<file path="src/rtl/moving_average_pow2.sv">
// moving_average_pow2
//   Running-sum boxcar filter over the last N = 2^win_sel unsigned samples.
//   N is selectable at runtime up to D = 2^MAX_LOG2_WIN. The window sum is
//   kept incrementally: each new sample is added and the sample that falls
//   out of the window (read from a circular history buffer) is subtracted.
//   The divide by N is a right shift, with optional round-half-up.
//
// Ports
//   clk        : system clock, all logic on rising edge
//   rst_n      : synchronous reset, active low
//   ena        : 0 ignores strobes and freezes the strobe history
//   win_sel    : log2 of the window; values above MAX_LOG2_WIN clamp
//   strobe_in  : sample strobe (rising-edge level or 1-cycle pulse, per STROBE_EDGE)
//   data_in    : sample, captured on the edge where the strobe is detected
//   data_out   : filtered result (registered)
//   strobe_out : 1-cycle pulse when data_out has been updated
//   filled     : 1 once N samples have been accumulated since reset/flush
module moving_average_pow2 #(
  parameter int DATA_W       = 10,
  parameter int MAX_LOG2_WIN = 5,
  parameter int ROUND        = 1,
  parameter int STROBE_EDGE  = 1
) (
  input  logic                                  clk,
  input  logic                                  rst_n,
  input  logic                                  ena,
  input  logic [$clog2(MAX_LOG2_WIN+1)-1:0]     win_sel,
  input  logic                                  strobe_in,
  input  logic [DATA_W-1:0]                     data_in,
  output logic [DATA_W-1:0]                     data_out,
  output logic                                  strobe_out,
  output logic                                  filled
);

  localparam int D     = 1 << MAX_LOG2_WIN;
  localparam int WS_W  = $clog2(MAX_LOG2_WIN + 1);
  localparam int PTR_W = MAX_LOG2_WIN;
  localparam int CNT_W = MAX_LOG2_WIN + 1;
  localparam int SUM_W = DATA_W + MAX_LOG2_WIN;

  // Divide the window sum by 2^win. With rounding enabled, half an LSB of
  // the result (N/2) is added first. sum + N/2 < N * 2^DATA_W, so the
  // shifted result always fits in DATA_W bits.
  function automatic logic [DATA_W-1:0] div_round(input logic [SUM_W-1:0] s,
                                                  input logic [WS_W-1:0]  win);
    logic [SUM_W:0] one;
    logic [SUM_W:0] half;
    logic [SUM_W:0] t;
    one  = (SUM_W+1)'(1);
    half = (one << win) >> 1;
    if (ROUND == 0) half = '0;
    t = {1'b0, s} + half;
    t = t >> win;
    return t[DATA_W-1:0];
  endfunction

  logic                  strobe_q;
  logic                  hit;
  logic [WS_W-1:0]       win_q;
  logic [WS_W-1:0]       win_clamp;
  logic                  flush;
  logic [CNT_W-1:0]      n_win;

  logic [DATA_W-1:0]     x_p0;
  logic                  vld_p0;

  logic [DATA_W-1:0]     buf_mem [D];
  logic [PTR_W-1:0]      wr_ptr;
  logic [PTR_W-1:0]      rd_idx;
  logic [DATA_W-1:0]     old_p1;
  logic [SUM_W-1:0]      sum_p1;
  logic [SUM_W-1:0]      sum_next;
  logic [CNT_W-1:0]      fill_cnt_p1;
  logic                  vld_p1;

  always_comb begin
    hit = (STROBE_EDGE != 0) ? (strobe_in & ~strobe_q & ena) : (strobe_in & ena);
  end

  always_comb begin
    win_clamp = (win_sel > WS_W'(MAX_LOG2_WIN)) ? WS_W'(MAX_LOG2_WIN) : win_sel;
    flush     = (win_clamp != win_q);
    n_win     = CNT_W'(1) << win_q;
  end

  // Oldest sample of the window sits N slots behind the write pointer. For
  // N = D this is the slot being overwritten this cycle; the array is read
  // before the write lands, so the old value is seen. Until N samples have
  // been seen the missing samples count as zero.
  always_comb begin
    rd_idx   = wr_ptr - n_win[PTR_W-1:0];
    old_p1   = (fill_cnt_p1 >= n_win) ? buf_mem[rd_idx] : '0;
    sum_next = sum_p1 + SUM_W'(x_p0) - SUM_W'(old_p1);
  end

  always_ff @(posedge clk) begin
    if (!rst_n) begin
      strobe_q <= 1'b0;
    end else if (ena) begin
      strobe_q <= strobe_in;
    end
  end

  // ---- stage p0: capture sample ----
  always_ff @(posedge clk) begin
    if (!rst_n) vld_p0 <= 1'b0;
    else        vld_p0 <= hit;
  end

  always_ff @(posedge clk) begin
    if (hit) x_p0 <= data_in;
  end

  // ---- stage p1: update history buffer and running sum ----
  always_ff @(posedge clk) begin
    if (vld_p0) buf_mem[wr_ptr] <= x_p0;
  end

  always_ff @(posedge clk) begin
    if (!rst_n) begin
      sum_p1      <= '0;
      fill_cnt_p1 <= '0;
      wr_ptr      <= '0;
      vld_p1      <= 1'b0;
      win_q       <= '0;
    end else begin
      win_q  <= win_clamp;
      vld_p1 <= vld_p0;
      if (vld_p0) wr_ptr <= wr_ptr + PTR_W'(1);
      if (flush) begin
        // Window changed: restart accumulation; a sample in flight becomes
        // the first sample of the new window.
        sum_p1      <= vld_p0 ? SUM_W'(x_p0) : '0;
        fill_cnt_p1 <= vld_p0 ? CNT_W'(1) : '0;
      end else if (vld_p0) begin
        sum_p1 <= sum_next;
        if (fill_cnt_p1 != CNT_W'(D)) fill_cnt_p1 <= fill_cnt_p1 + CNT_W'(1);
      end
    end
  end

  // ---- stage p2: divide and present result ----
  always_ff @(posedge clk) begin
    if (!rst_n) begin
      data_out   <= '0;
      strobe_out <= 1'b0;
      filled     <= 1'b0;
    end else begin
      strobe_out <= vld_p1;
      if (vld_p1) begin
        data_out <= div_round(sum_p1, win_q);
        filled   <= (fill_cnt_p1 >= n_win);
      end
      if (flush) filled <= 1'b0;
    end
  end

endmodule

</file>
<file path="config.mk">
export PLATFORM = ihp-sg13g2
export DESIGN_NAME = moving_average_pow2
export DESIGN_NICKNAME = d
export VERILOG_FILES = /design/src/rtl/moving_average_pow2.sv
export SDC_FILE = /design/constraint.sdc
export NUM_CORES = 1
export LEC_CHECK = 0
export ABC_AREA = 1
export CAP_MARGIN = 25
export CORE_AREA = 20 20 269 272
export CTS_CLUSTER_DIAMETER = 30
export DETAILED_ROUTE_END_ITERATION = 16
export DIE_AREA = 0 0 289 292
export DONT_BUFFER_PORTS = 1
export PLACE_DENSITY = 0.78
export REMOVE_ABC_BUFFERS = 1
export SYNTH_ARGS = -nofsm -noshare
export SYNTH_HDL_FRONTEND = slang
export SYNTH_SLANG_ARGS = --single-unit
export TNS_END_PERCENT = 1
</file>
<file path="constraint.sdc">
create_clock -name clk -period 6.8 [get_ports clk]
set_clock_uncertainty 0.05 [all_clocks]
set_input_delay 0.68 -clock clk [delete_from_list [all_inputs] [get_ports clk]]
set_output_delay 0.68 -clock clk [all_outputs]
set_load 0.03 [all_outputs]
</file>
# Yosys cells after proc, flatten, opt, wreduce, memory -nomap -nowiden
# Memories as Yosys holds them, arrays and structs flattened.
# Cells that the tools add are included.
# word_totals
reg_bits	54
latchBits	0
mem_bits_rw	320
rom_bits	0
output_inout_bits	12
wordCells	44
n_memories	1
# memory_table
memory	words	word_bits	rd	rd_ports_with_merged_regs	write_ports	line	rtl
buf_mem	32	10	1	0	1	67	logic [DATA_W-1:0] buf_mem [D];
# op_classes
addsub	6
n_mul	0
div	0
order_cmp	2
eq_ne	2
shift	3
n_mux	11
bitwise_logic	4
n_reduce_logical	4
# op_table
cell	count
$mux 15	2
$mux 10	2
$mux 6	3
$add 15x15->16	1
$shl 1x3->16 const A	1
$shr 16x3->10	1
$add 15x10->15	1
$sub 15x10->15	1
$add 6x1->6 const B	1
$ge 6x6->1	1
$ne 6x6->1 const B	1
$shl 1x3->6 const A	1
$add 5x1->5 const B	1
$sub 5x5->5	1
$reduce_bool 2->1	2
$gt 3x3->1 const B	1
$mux 1	3
$mux 3	1
$ne 3x3->1	1
$and 1x1->1	2
$not 1->1	2
$reduce_and 2->1	1
$reduce_or 2->1	1

# Logic depth before layout (Yosys ltp)
# Gate-level depths: netlist of run 1.
# An unclocked memory read counts as a cell.
# depth
depth_word	7
mapped_depth	41
ltp_nobuf	37

# Least setup slack after synthesis of run 1
# No wires, ideal clock.
# synth_path
path_kind	register to register
from	register win_q[0]
to	register sum_p1[12]
setup_time_ns	0.124
arrival_time_ns	2.802
required_time_ns	6.626
slack_ns	3.824
path_stages_with_launch	33
n_path_buf	10
synth_period_minus_slack_ns	2.976
cell_sequence	dfrbpq_1 buf_16 nor2_2 nand3_1 buf_4 nand2_2 buf_8 buf_16 buf_8 buf_8 buf_8 buf_4 buf_4 buf_2 nor2b_1 o21ai_1 o21ai_1 and2_1 o21ai_1 nand3_1 nand3_1 xnor2_1 xnor2_1 xnor2_1 nand3_1 nand2_2 nand2_2 nand2_2 nand3_1 o21ai_1 xnor2_1 nand2_2 a21oi_2
# synth_via
elab_chain_cells	7
elab_cells_between_ends	10
# synth_lines
element	line	rtl
start, declared	59	logic [WS_W-1:0] win_q;
start signal, assigned	127	win_q <= win_clamp;
$shl 1x3->6	83	n_win = CNT_W'(1) << win_q;
$sub 5x5->5	91	rd_idx = wr_ptr - n_win[PTR_W-1:0];
$mem_v2 32x10	-	
$mux 10	92	old_p1 = (fill_cnt_p1 >= n_win) ? buf_mem[rd_idx] : '0;
$sub 15x10->15	93	sum_next = sum_p1 + SUM_W'(x_p0) - SUM_W'(old_p1);
$mux 15	135	end else if (vld_p0) begin
$mux 15	130	if (flush) begin
end signal, assigned	133	sum_p1 <= vld_p0 ? SUM_W'(x_p0) : '0;
end signal, assigned	136	sum_p1 <= sum_next;
end, declared	71	logic [SUM_W-1:0] sum_p1;
# Parallel ways exist; a longest one is shown, timed or not. The select of a mux whose other input is x is not followed.
# A chain may end at the register's enable or synchronous reset.

# Worst setup path after layout of run 1
# layout_path
from	register win_q[1]
to	register sum_p1[12]
# Same word-level chain as after synthesis.

==> results of run 1 <==
==> worst min-delay path, cell delays in order (launching register included) <==
cell and delay, ns:
sg13g2_dfrbpq_1 0.17, sg13g2_nand2_1 0.04, sg13g2_o21ai_1 0.04
==> routing by layer <==
metal / global-route usage [%] / wire length, um / vias to the layer above / part of all wire (%)
Metal1: - / - / 9143 / -
Metal2: 29.9 / 39700 / 8455 / 52
Metal3: 18.0 / 32700 / 632 / 43
Metal4: 0.420 / 4350 / 9 / 5.7
Metal5: 0 / 87 / - / 0.11
==> power breakdown <==
group | switching, mW | total (mW) | internal [mW]
Clock | 1.06 | 4.11 | 3.06
Sequential | 0.0316 | 3.10 | 3.07
Combinational | 0.408 | 0.567 | 0.159
==> per-stage QoR <==
step	hold WS, ns	std cells	cell area (um^2)
after floorplan	0.216	2633	37200
after global placement	0.225	2859	38900
after detailed placement	0.229	2859	38900
after CTS	0.235	3072	45700
after global routing	0.234	3072	45700
final	0.233	3072	45700
==> logic make-up (layout without fill, tap and decap cells) <==
logic type	after synthesis	count (layout)
xor gates and xnor gates	43	43
muxes	3	3
buffers and inverters	301	528
other	1	374
DFF	374	374
AOI/OAI and AO/OA	732	732
and+or+nand+nor	1018	1018
==> worst min path at each step <==
stage / depth (start not counted) / to / slack, ns / start
2_1_floorplan: 2 / buf_mem[0][4]$_DFFE_PP_ / 0.22 / buf_mem[0][4]$_DFFE_PP_
3_3_place_gp: 2 / buf_mem[8][8]$_DFFE_PP_ / 0.22 / buf_mem[8][8]$_DFFE_PP_
3_5_place_dp: 2 / buf_mem[13][8]$_DFFE_PP_ / 0.23 / buf_mem[13][8]$_DFFE_PP_
4_1_cts: 2 / buf_mem[13][8]$_DFFE_PP_ / 0.24 / buf_mem[13][8]$_DFFE_PP_
5_1_grt: 1 / win_q[1]$_SDFF_PN0_ / 0.23 / win_sel[2]
6_report: 2 / buf_mem[10][6]$_DFFE_PP_ / 0.23 / buf_mem[10][6]$_DFFE_PP_
==> Yosys cell counts (all sizes together) <==
cell type  instances  area share (%)
nand3b             6            0.21
mux2               3            0.15
nand2            573              12
nand4              4            0.12
nand2b            55             1.4
xnor2             37             1.5
and2              39            0.96
or2                1           0.025
a21o              10            0.35
nor2b            192             4.8
nor2              82             1.7
tiehi              1           0.020
xor2               6            0.24
buf              212             6.0
nor3              15            0.37
a221oi             8            0.32
o21ai            501              12
a21oi            205             5.1
nand3             51             1.3
a22oi              8            0.24
dfrbpq           374              50
inv               89             1.4
==> flip-flops by register name, indices dropped and copies added, names as in the netlist <==
name / count
buf_mem: 320
data_out: 10
fill_cnt_p1: 6
filled: 1
strobe_out: 1
strobe_q: 1
sum_p1: 15
vld_p0: 1
vld_p1: 1
win_q: 3
wr_ptr: 5
x_p0: 10
==> final cells by class <==
| type | count | share of cell area (%) |
|---|---|---|
| Clock buffer | 152 | 14.1 |
| Clock inverter | 61 | 0.904 |
| Inverter | 89 | 1.13 |
| Multi-Input combinational cell | 1796 | 34.3 |
| Sequential cell | 374 | 40.1 |
| Tie cell | 374 | 5.93 |
| Timing Repair Buffer | 226 | 3.59 |
==> metrics.md, run 1 <==
| Metric | Value |
|---|---|
| Worst-path maximum fanout | 8 |
| Post-detail-place hpwl | 54.6 mm |
| First-pass iteration count of the detailed router | 5 |
| Number of H-tree branching levels | 4 |
| Total die area | roughly 84000 um^2 |
| Simple logic cell fraction of the synthesized area | around 22% |
| Reg-to-reg critical path endpoint | sum_p1[12]$_SDFFE_PN0P_ |
| Post-synthesis area per instance | 14.9 um^2 |
| Placement row count | 65 |
| Wire length reported by the detailed router | roughly 77 mm |
| Syn Inst Count | about 2500 |
| Area fraction in compound gates after synthesis | between 15 and 20% |
| Area of the mapped netlist | 36700 um^2 |
| Data arrival time of the critical path | 4.51 ns |
| Launching point of the worst reg2reg path | win_q[1]$_SDFF_PN0_ |
| Overall power consumption | 7.78 mW |
| Pin count of the biggest net entering global routing | 17 |
| Worst Hold Class | reg -> reg |
| Number of clock sinks | 374 |
| DRT antenna net count | 0 |
| Total buffers and inverters traversed by the critical path | 7 |
| Area growth from synthesis to layout | 24.5% |
| CTS max path bufs | 3 |
| Synth Register Bits | 374 |
| Multi-input gate area in the final layout | between 15000 and 20000 um^2 |
| # hold bufs at CTS | 0 |
| Fraction of the cycle the final worst path needs | 62.8% |
| Library cell contributing the largest single delay on the critical path | sg13g2_dfrbpq_1 |
| Synthesized-area fraction occupied by xor and xnor cells | under 10% |
| Slack of the worst reg-to-reg path | 2.53 ns |
| Clock latency at the later pin of the worst-skew pair | ~0.42 ns |
| Crit path setup slack, layout | 2.53 ns |
| Number of max-fanout violations in the final report | 1 |
| Io pins | 29 |
| Max transition margin | between 50% and 60% |
| Highest-count cells in the layout ignoring fill and taps | sg13g2_nand2_1, sg13g2_o21ai_1, sg13g2_dfrbpq_1, sg13g2_tiehi, sg13g2_buf_1 |
| Leftover overflow at the end of global routing | 0 |
| Tap Cells | 0 |
| Final Slew Violations | 0 |
| Maxcap violations | 0 |
| Post-Place Worst Slack | ~2.7 ns |
| Vias in the first global route | 17500 |
| DRC | 0 |
| Post-layout utilization of the core | 74.9% |
| Total Negative Setup Slacks | 0 ns |
| Starting utilization of the core area | 60.1% |
| Number of antenna violations at the first check in global routing | 0 |
| Minimum clock period after layout | 4.27 ns |
| Failing checks | fanout limit |
| Capturing instance or port of the critical path | sum_p1[12]$_SDFFE_PN0P_ |
| Number of distinct library cells after synthesis | 34 |
| Number of synthesis warnings | 1 |
| Peak supply drop | 0.00458 V |
| Fmax | 234 MHz |
| Number of buffer cells added on primary ports | 0 |
| Diode count | 0 |
| Critical Path Max Stage Delay | 0.26 ns |
| Endpoints failing hold | 0 |
| Standard cell core area | slightly above 60000 um^2 |
| Filler cell count in the final layout | between 2000 and 3000 |
| Share of the yosys chip area belonging to registers | between 40% and 50% |
| Total routing usage reported by global routing | 11.8% |
| Type of destination of the critical path | flop |
| Count of final setup violators | 0 |
| Number of buffers created by CTS | 122 |
| Pin slew with the least headroom to its limit | ~1.1 ns |
| Chip Width | 289 um |
| Most frequent CP cell | sg13g2_nand2_2 |
| Number of instances resized during post-cts repair | 0 |
| Number of gates on the worst path with buffers counted | 38 |
| Worst reg-to-reg path cell count | 38 |
| Global-route wire length before repair | roughly 120 mm |
| Leading cell type in the layout, fill and taps excluded | sg13g2_nand2_1 |
| Required time of the worst setup path | slightly above 7 ns |
| Number of DRC markers in iteration 0 | 1130 |
| Fin nets | 3000 |
| Total setup buffers inserted after CTS | 0 |
| Critical path class | reg -> reg |
| Leak pwr | between 1000 and 1500 nW |
| Worst setup path start | win_q[1]$_SDFF_PN0_ |
| RePlAce Congestion | 0.515 |
| Outcome | finished, violations left |
| Routed vias | 18200 |
| Total power density per cell area | 170 nW/um^2 |
| Vias/cell | 5.94 |
| Cell family with most CP delay | simple AND/OR/NAND/NOR gates |
| Clock transition at the registers of the reported paths | 0.02 ns |
| Wire length per cell after detailed routing | 25.0 um |
| Storage cell area | 18300 um^2 |
| CTS tree | built |
| Dominant combinational cell family by area after synthesis | simple AND/OR/NAND/NOR gates |
| Fraction of final layout cells sized beyond drive strength 1 | 7.65% |
| Critical path launch point type | flop |
| Chip height | 292 um |
| Root Driver | sg13g2_buf_8 |
| Post-synthesis mux area share | less than 1% |
| Setup repair after global routing missed its margin | no |
Note: power is estimated with default switching activity, not from simulation.
==> run 2: changes to the inputs <==
--- a/config.mk
+++ b/config.mk
@@ -5,12 +5,12 @@
 export SDC_FILE = /design/constraint.sdc
 export NUM_CORES = 1
 export LEC_CHECK = 0
-export ABC_AREA = 1
+export ABC_AREA = 0
 export CAP_MARGIN = 25
-export CORE_AREA = 20 20 269 272
+export CORE_AREA = 20 20 278 281
 export CTS_CLUSTER_DIAMETER = 30
 export DETAILED_ROUTE_END_ITERATION = 16
-export DIE_AREA = 0 0 289 292
+export DIE_AREA = 0 0 298 301
 export DONT_BUFFER_PORTS = 1
 export PLACE_DENSITY = 0.78
 export REMOVE_ABC_BUFFERS = 1
==> constraint.sdc (replaced) <==
create_clock -name clk -period 3.8 [get_ports clk]
set_clock_uncertainty 0.05 [all_clocks]
set_input_delay 0.38 -clock clk [delete_from_list [all_inputs] [get_ports clk]]
set_output_delay 0.38 -clock clk [all_outputs]
set_load 0.03 [all_outputs]
==> metrics.md, run 2 <==
| Metric | Value |
|---|---|
| Number of antenna violations at the first check in global routing | 0 |
| Failing checks | fanout limit |
| CTS tree | built |
| Worst Hold Class | in -> reg |
| Pin slew with the least headroom to its limit | 0.879 ns |
| Max transition margin | 64.9% |
| Fmax | approximately 280 MHz |
| Count of final setup violators | 0 |
| Worst-path maximum fanout | 8 |
| Chip height | 301 um |
| Data arrival time of the critical path | 3.87 ns |
| Placement row count | 68 |
| Number of synthesis warnings | 1 |
| Biggest regs | buf_mem x320, sum_p1 x15 |
| Global-route wire length before repair | 114 mm |
| DRT antenna net count | 0 |
| Standard cell core area | 66300 um^2 |
| Register with the most flip-flops | buf_mem |
| Post-synthesis area per instance | roughly 20 um^2 |
| Vias in the first global route | 15600 |
| Minimum clock period after layout | 3.62 ns |
| Post-route worst hold slack | 0.0438 ns |
| Clock transition at the registers of the reported paths | 0.02 ns |
| Starting utilization of the core area | 56.4% |
| Leftover overflow at the end of global routing | 0 |
| Outcome | finished, violations left |
| Post-detail-place hpwl | between 50 and 60 mm |
| Total power density per cell area | 287 nW/um^2 |
| Number of distinct library cells after synthesis | 40 |
| Share of the synthesized area in the top cell type | 49.0% |
| Biggest area contributors in the synthesized netlist | sg13g2_dfrbpq_1, sg13g2_mux2_1, sg13g2_mux4_1 |
| Routed length on Metal4 | between 4 and 5 mm |
| Post-layout instance count excluding filler cells | 2412 |
| Syn Inst Count | 1853 |
| Fraction of final layout cells sized beyond drive strength 1 | 8.62% |
| Design Area, Final | 45700 um^2 |
| Number of clock sinks | roughly 370 |
| Post-layout utilization of the core | between 60% and 70% |
| Total routing usage reported by global routing | 10.9% |
| Number of buffers created by CTS | between 100 and 150 |
| Fraction of the cycle the final worst path needs | a little over nine tenths |
| Io pins | 29 |
| Number of DRC markers in iteration 0 | 1052 |
| Diode count | 0 |
| Endpoints failing hold | 0 |
| Area of the mapped netlist | 37400 um^2 |
| Clock latency at the later pin of the worst-skew pair | 0.42 ns |
| Leak pwr | 1670 nW |
| Metal3 wire length | between 30 and 40 mm |
| Root Driver | sg13g2_buf_8 |
| RePlAce Congestion | 0.495 |
| Highest-count cells in the layout ignoring fill and taps | sg13g2_dfrbpq_1, sg13g2_tiehi, sg13g2_mux2_1 |
| Number of max-fanout violations in the final report | 1 |
| Pin count of the biggest net entering global routing | 17 |
| Cell area reported after detailed placement | 39300 um^2 |
| CTS max path bufs | 3 |
| Wire length per cell after detailed routing | 31.6 um |
| Wire length on Metal2 | 39.8 mm |
| Share of the yosys chip area belonging to registers | 49.0% |
| Vias/cell | around 6.5 |
| Most used flip-flop cell after synthesis | sg13g2_dfrbpq_1 |
| Number of H-tree branching levels | 4 |
| Tap Cells | 0 |
| Routed vias | roughly 16000 |
| Total die area | approximately 90000 um^2 |
| Final Slew Violations | 0 |
| First-pass iteration count of the detailed router | 5 |
| Maxcap violations | 0 |
| Type of destination of the critical path | flop |
| Critical path class | reg -> reg |
| Most frequent cell after synthesis | sg13g2_dfrbpq_1 |
| Wire length reported by the detailed router | 76.2 mm |
| Number of buffer cells added on primary ports | 0 |
| Peak supply drop | 0.0144 V |
| DRC | 0 |
| Cell Count Post-Placement | 2197 |
| Top cells by count, synth | sg13g2_dfrbpq_1, sg13g2_mux2_1, sg13g2_buf_1, sg13g2_nand2_1, sg13g2_nor2_1 |
| Synth Register Bits | 374 |
| Critical path launch point type | flop |
| Fin nets | 2364 |
| Chip Width | 298 um |
| Number of flip-flops in the largest register | 320 |
| Area growth from synthesis to layout | 22.2% |
| Required time of the worst setup path | 4.04 ns |
| Cell taking the most area after synthesis | sg13g2_dfrbpq_1 |
[run 2: cell types whose count changed in the layout (fill, tap and decap cells not counted), moves of 32 or more]
cell            delta
sg13g2_a21oi_1   -128
sg13g2_a22oi_1    +37
sg13g2_buf_1      -39
sg13g2_inv_1      -50
sg13g2_mux2_1    +318
sg13g2_mux4_1     +80
sg13g2_nand2_1   -412
sg13g2_nand2_2    -32
sg13g2_nor2_1     +47
sg13g2_nor2b_1   -174
sg13g2_o21ai_1   -397
[run 2: final timing paths]
path / from / end / slack (ns) / cells past startpoint
setup / recovery: wr_ptr[0]$_SDFFE_PN0P_ / sum_p1[14]$_SDFFE_PN0P_ / 0.18 / 19
hold / removal: win_sel[2] / win_q[2]$_SDFF_PN0_ / 0.04 / 1
setup reg to reg: wr_ptr[0]$_SDFFE_PN0P_ / sum_p1[14]$_SDFFE_PN0P_ / 0.18 / 19
hold reg to reg: buf_mem[19][0]$_DFFE_PP_ / buf_mem[19][0]$_DFFE_PP_ / 0.24 / 2
[run 2: per-stage QoR]
stage	power (mW)	setup slack (ns)	TNS, ns
4_1_cts	13.0	0.00462	0
3_5_place_dp	6.59	0.0340	0
2_1_floorplan	6.55	-4.32	-60.81
5_1_grt	13.4	-0.0145	-0.0145
3_3_place_gp	6.57	0.0734	0
6_report	13.1	0.177	0
[run 2: logic make-up after synthesis]
| family | count (synthesis) | synth area share (%) |
|---|---|---|
| XOR/XNOR | 42 | 1.63 |
| flip-flops | 374 | 49.0 |
| AO/OA/AOI/OAI | 290 | 8.11 |
| multiplexers | 401 | 23.7 |
| buffers and inverters | 270 | 6.54 |
| other | 1 | 0.0194 |
| AND/OR/NAND/NOR | 475 | 10.9 |
[run 2: routing by layer]
layer	vias up	part of all wire [%]	global-route usage (%)
Metal1	7668	-	-
Metal2	7309	52	28.2
Metal3	643	41	16.2
Metal4	20	6.4	0.719
Metal5	-	0.24	0.0305
[run 2: what timing repair did]
item	4_1_cts	5_1_grt
resized for setup	0	7
hold buffers	8	4
setup buffers	0	25
hold endpoints to repair	8	4
endpoints found under the setup margin	0	11
[run 2: layout make-up]
class                      count  area, um^2
fill                        2717       20600
sequential                   374       18300
multi-input combinational   1208       16600
clock buffer                 131        5570
tie                          374        2710
timing repair buffer         228        1850
clock inverter                47         328
inverter                      50         274
[run 2: critical path: stages, from the launching register on]
cell and delay, ns:
sg13g2_dfrbpq_1 0.27, sg13g2_nand2b_1 0.22, sg13g2_and3_1 0.20, sg13g2_nor2_1 0.16
sg13g2_buf_4 0.17, sg13g2_buf_1 0.16, sg13g2_buf_4 0.19, sg13g2_mux4_1 0.17
sg13g2_a22oi_1 0.26, sg13g2_a21o_1 0.22, sg13g2_nand2_1 0.16, sg13g2_nor2_1 0.15
sg13g2_o21ai_1 0.14, sg13g2_and2_1 0.11, sg13g2_a22oi_1 0.13, sg13g2_buf_8 0.13
sg13g2_a21o_2 0.12, sg13g2_nand4_1 0.18, sg13g2_mux2_1 0.17, sg13g2_mux2_1 0.13
[run 2: power breakdown]
group / switching (mW) / internal [mW]
registers: 0.0669 / 5.48
logic: 0.587 / 0.507
clock network: 1.72 / 4.72
total: 2.38 / 10.7
==> run 3: changes to the inputs <==
--- a/config.mk
+++ b/config.mk
@@ -7,12 +7,13 @@
 export LEC_CHECK = 0
 export ABC_AREA = 0
 export CAP_MARGIN = 25
-export CORE_AREA = 20 20 278 281
+export CORE_AREA = 30 30 285 288
+export CTS_BUF_LIST = sg13g2_buf_8
 export CTS_CLUSTER_DIAMETER = 30
 export DETAILED_ROUTE_END_ITERATION = 16
-export DIE_AREA = 0 0 298 301
+export DIE_AREA = 0 0 315 318
 export DONT_BUFFER_PORTS = 1
-export PLACE_DENSITY = 0.78
+export PLACE_DENSITY = 0.79
 export REMOVE_ABC_BUFFERS = 1
 export SYNTH_ARGS = -nofsm -noshare
 export SYNTH_HDL_FRONTEND = slang
==> metrics.md, run 3 (synthesis results as in run 2) <==
| Metric | Value |
|---|---|
| Maxcap violations | 0 |
| Count of final setup violators | 0 |
| Design Area, Final | between 40000 and 50000 um^2 |
| Max transition margin | about 74% |
| Post-layout utilization of the core | between 60% and 70% |
| Setup repair after global routing missed its margin | no |
| Register with the most flip-flops | buf_mem |
| Starting utilization of the core area | a little under three fifths |
| Critical path class | reg -> reg |
| Vias/cell | 6.40 |
| Outcome | finished, violations left |
| Launching point of the worst reg2reg path | win_q[0]$_SDFF_PN0_ |
| Clock transition at the registers of the reported paths | 0.03 ns |
| Worst Hold Class | in -> reg |
| Post-layout instance count excluding filler cells | roughly 2400 |
| Total power density per cell area | 244 nW/um^2 |
| Number of antenna violations at the first check in global routing | 0 |
| Area growth from synthesis to layout | 14.7% |
| Worst-path maximum fanout | 8 |
| Post-detail-place hpwl | around 55 mm |
| Type of destination of the critical path | flop |
| Number of flip-flops in the largest register | 320 |
| Diode count | 0 |
| Required time of the worst setup path | 3.98 ns |
| # hold bufs at CTS | 0 |
| Pin slew with the least headroom to its limit | between 0.6 and 0.7 ns |
| Worst setup path start | win_q[0]$_SDFF_PN0_ |
| CTS max path bufs | 3 |
| Number of max-fanout violations in the final report | 1 |
| Vias in the first global route | 15300 |
| Worst reg-to-reg path cell count | 19 |
| CTS tree | built |
| Tap Cells | 0 |
| Standard cell core area | 65400 um^2 |
| Endpoints failing hold | 0 |
| Placement row count | between 60 and 70 |
| Data arrival time of the critical path | 3.69 ns |
| Number of buffer cells added on primary ports | 0 |
| Leak pwr | 1690 nW |
| Chip height | 318 um |
| Number of clock sinks | 374 |
| Clock latency at the later pin of the worst-skew pair | between 0.3 and 0.4 ns |
| Cell area reported after detailed placement | 39300 um^2 |
| Cell Count Post-Placement | 2196 |
| First-pass iteration count of the detailed router | 5 |
| Instance count along the most critical hold path | 1 |
| Post-Place Worst Slack | 0.178 ns |
| Root Driver | sg13g2_buf_8 |
| Minimum clock period after layout | 3.51 ns |
| Number of H-tree branching levels | 4 |
| Chip Width | approximately 320 um |
| Leftover overflow at the end of global routing | 0 |
| Worst hold path startpoint | win_sel[2] |
| Wire length reported by the detailed router | 72.4 mm |
| Peak supply drop | 0.00368 V |
| RePlAce Congestion | 0.490 |
| Io pins | 29 |
| Total die area | 100000 um^2 |
| Total Negative Setup Slacks | 0 ns |
| DRC | 0 |
| Total routing usage reported by global routing | 9.29% |
| Pin count of the biggest net entering global routing | 17 |
| Fin nets | approximately 2300 |
| Number of DRC markers in iteration 0 | about 1000 |
| Final Slew Violations | 0 |
| Number of buffers created by CTS | 113 |
| DRT antenna net count | 0 |
| Global-route wire length before repair | 110 mm |
| Crit path setup slack, layout | 0.289 ns |
| Failing checks | fanout limit |
| Fraction of the cycle the final worst path needs | between 90% and 100% |
| Routed vias | 15300 |
| Fmax | between 200 and 300 MHz |
| Biggest regs | buf_mem x320, sum_p1 x15 |
| Fraction of final layout cells sized beyond drive strength 1 | 8.57% |
| Wire length per cell after detailed routing | approximately 30 um |
| Highest-count cells in the layout ignoring fill and taps | sg13g2_dfrbpq_1, sg13g2_tiehi, sg13g2_mux2_1 |
| Critical path launch point type | flop |
[run 3: changes by cell type in the layout (fill, tap and decap cells not counted), moves of 4 or more]
| cell | before | now |
|---|---|---|
| sg13g2_buf_8 | 18 | 129 |
| sg13g2_inv_1 | 66 | 70 |
| sg13g2_dlygate4sd3_1 | 12 | 0 |
| sg13g2_buf_1 | 187 | 180 |
| sg13g2_inv_2 | 26 | 30 |
| sg13g2_buf_16 | 114 | 0 |
[run 3: where the power goes]
| part | switching (mW) | internal, mW |
|---|---|---|
| combinational | 0.570 | 0.488 |
| clock | 1.35 | 2.53 |
| sequential | 0.0606 | 5.47 |
[run 3: path summary, 6_finish.rpt]
| check | to | slack, ns |
|---|---|---|
| min reg2reg | vld_p0$_SDFF_PN0_ | 0.22 |
| max reg2reg | sum_p1[8]$_SDFFE_PN0P_ | 0.29 |
| min | win_q[1]$_SDFF_PN0_ | 0.06 |
| max | sum_p1[8]$_SDFFE_PN0P_ | 0.29 |
[run 3: timing repair]
item	4_1_cts	5_1_grt
resized for setup	0	3
setup buffers	0	13
setup endpoints to repair	0	10
[run 3: through the flow]
step	hold WS, ns	total power, mW
6_report	0.0602	10.5
5_1_grt	0.0220	10.7
4_1_cts	0.0352	10.4
3_5_place_dp	0.210	6.60
3_3_place_gp	0.206	6.58
2_1_floorplan	0.200	6.55
[run 3: layout make-up]
cell class / instances / area (um^2)
tie cells: 374 / 2710
fillers: 2927 / 22500
flip-flops and latches: 374 / 18300
multi-input cells: 1208 / 16600
repair buffers: 203 / 1530
inverters: 50 / 274
clock inverters: 56 / 390
clock buffers: 128 / 3020
[run 3: worst max-delay path, stage by stage, from the launching register on]
cell and delay (ns):
sg13g2_dfrbpq_1 0.25, sg13g2_buf_1 0.16, sg13g2_nand2b_1 0.10, sg13g2_buf_1 0.12
sg13g2_a21oi_1 0.10, sg13g2_nor2_1 0.09, sg13g2_buf_2 0.14, sg13g2_buf_1 0.27
sg13g2_mux4_1 0.23, sg13g2_a22oi_1 0.19, sg13g2_a21o_1 0.21, sg13g2_nand2_1 0.17
sg13g2_o21ai_1 0.16, sg13g2_a221oi_1 0.13, sg13g2_nor3_1 0.36, sg13g2_o21ai_1 0.11
sg13g2_a21o_1 0.12, sg13g2_a221oi_1 0.15, sg13g2_a21o_1 0.15, sg13g2_a21o_1 0.10
[run 3: routing by layer]
metal	wire, um	track usage (%)	part of all wire, %	up-vias
Metal5	131	0.0172	0.18	-
Metal4	3740	0.415	5.2	15
Metal3	31500	14.9	44	543
Metal2	37000	22.6	51	7153
Metal1	-	-	-	7615
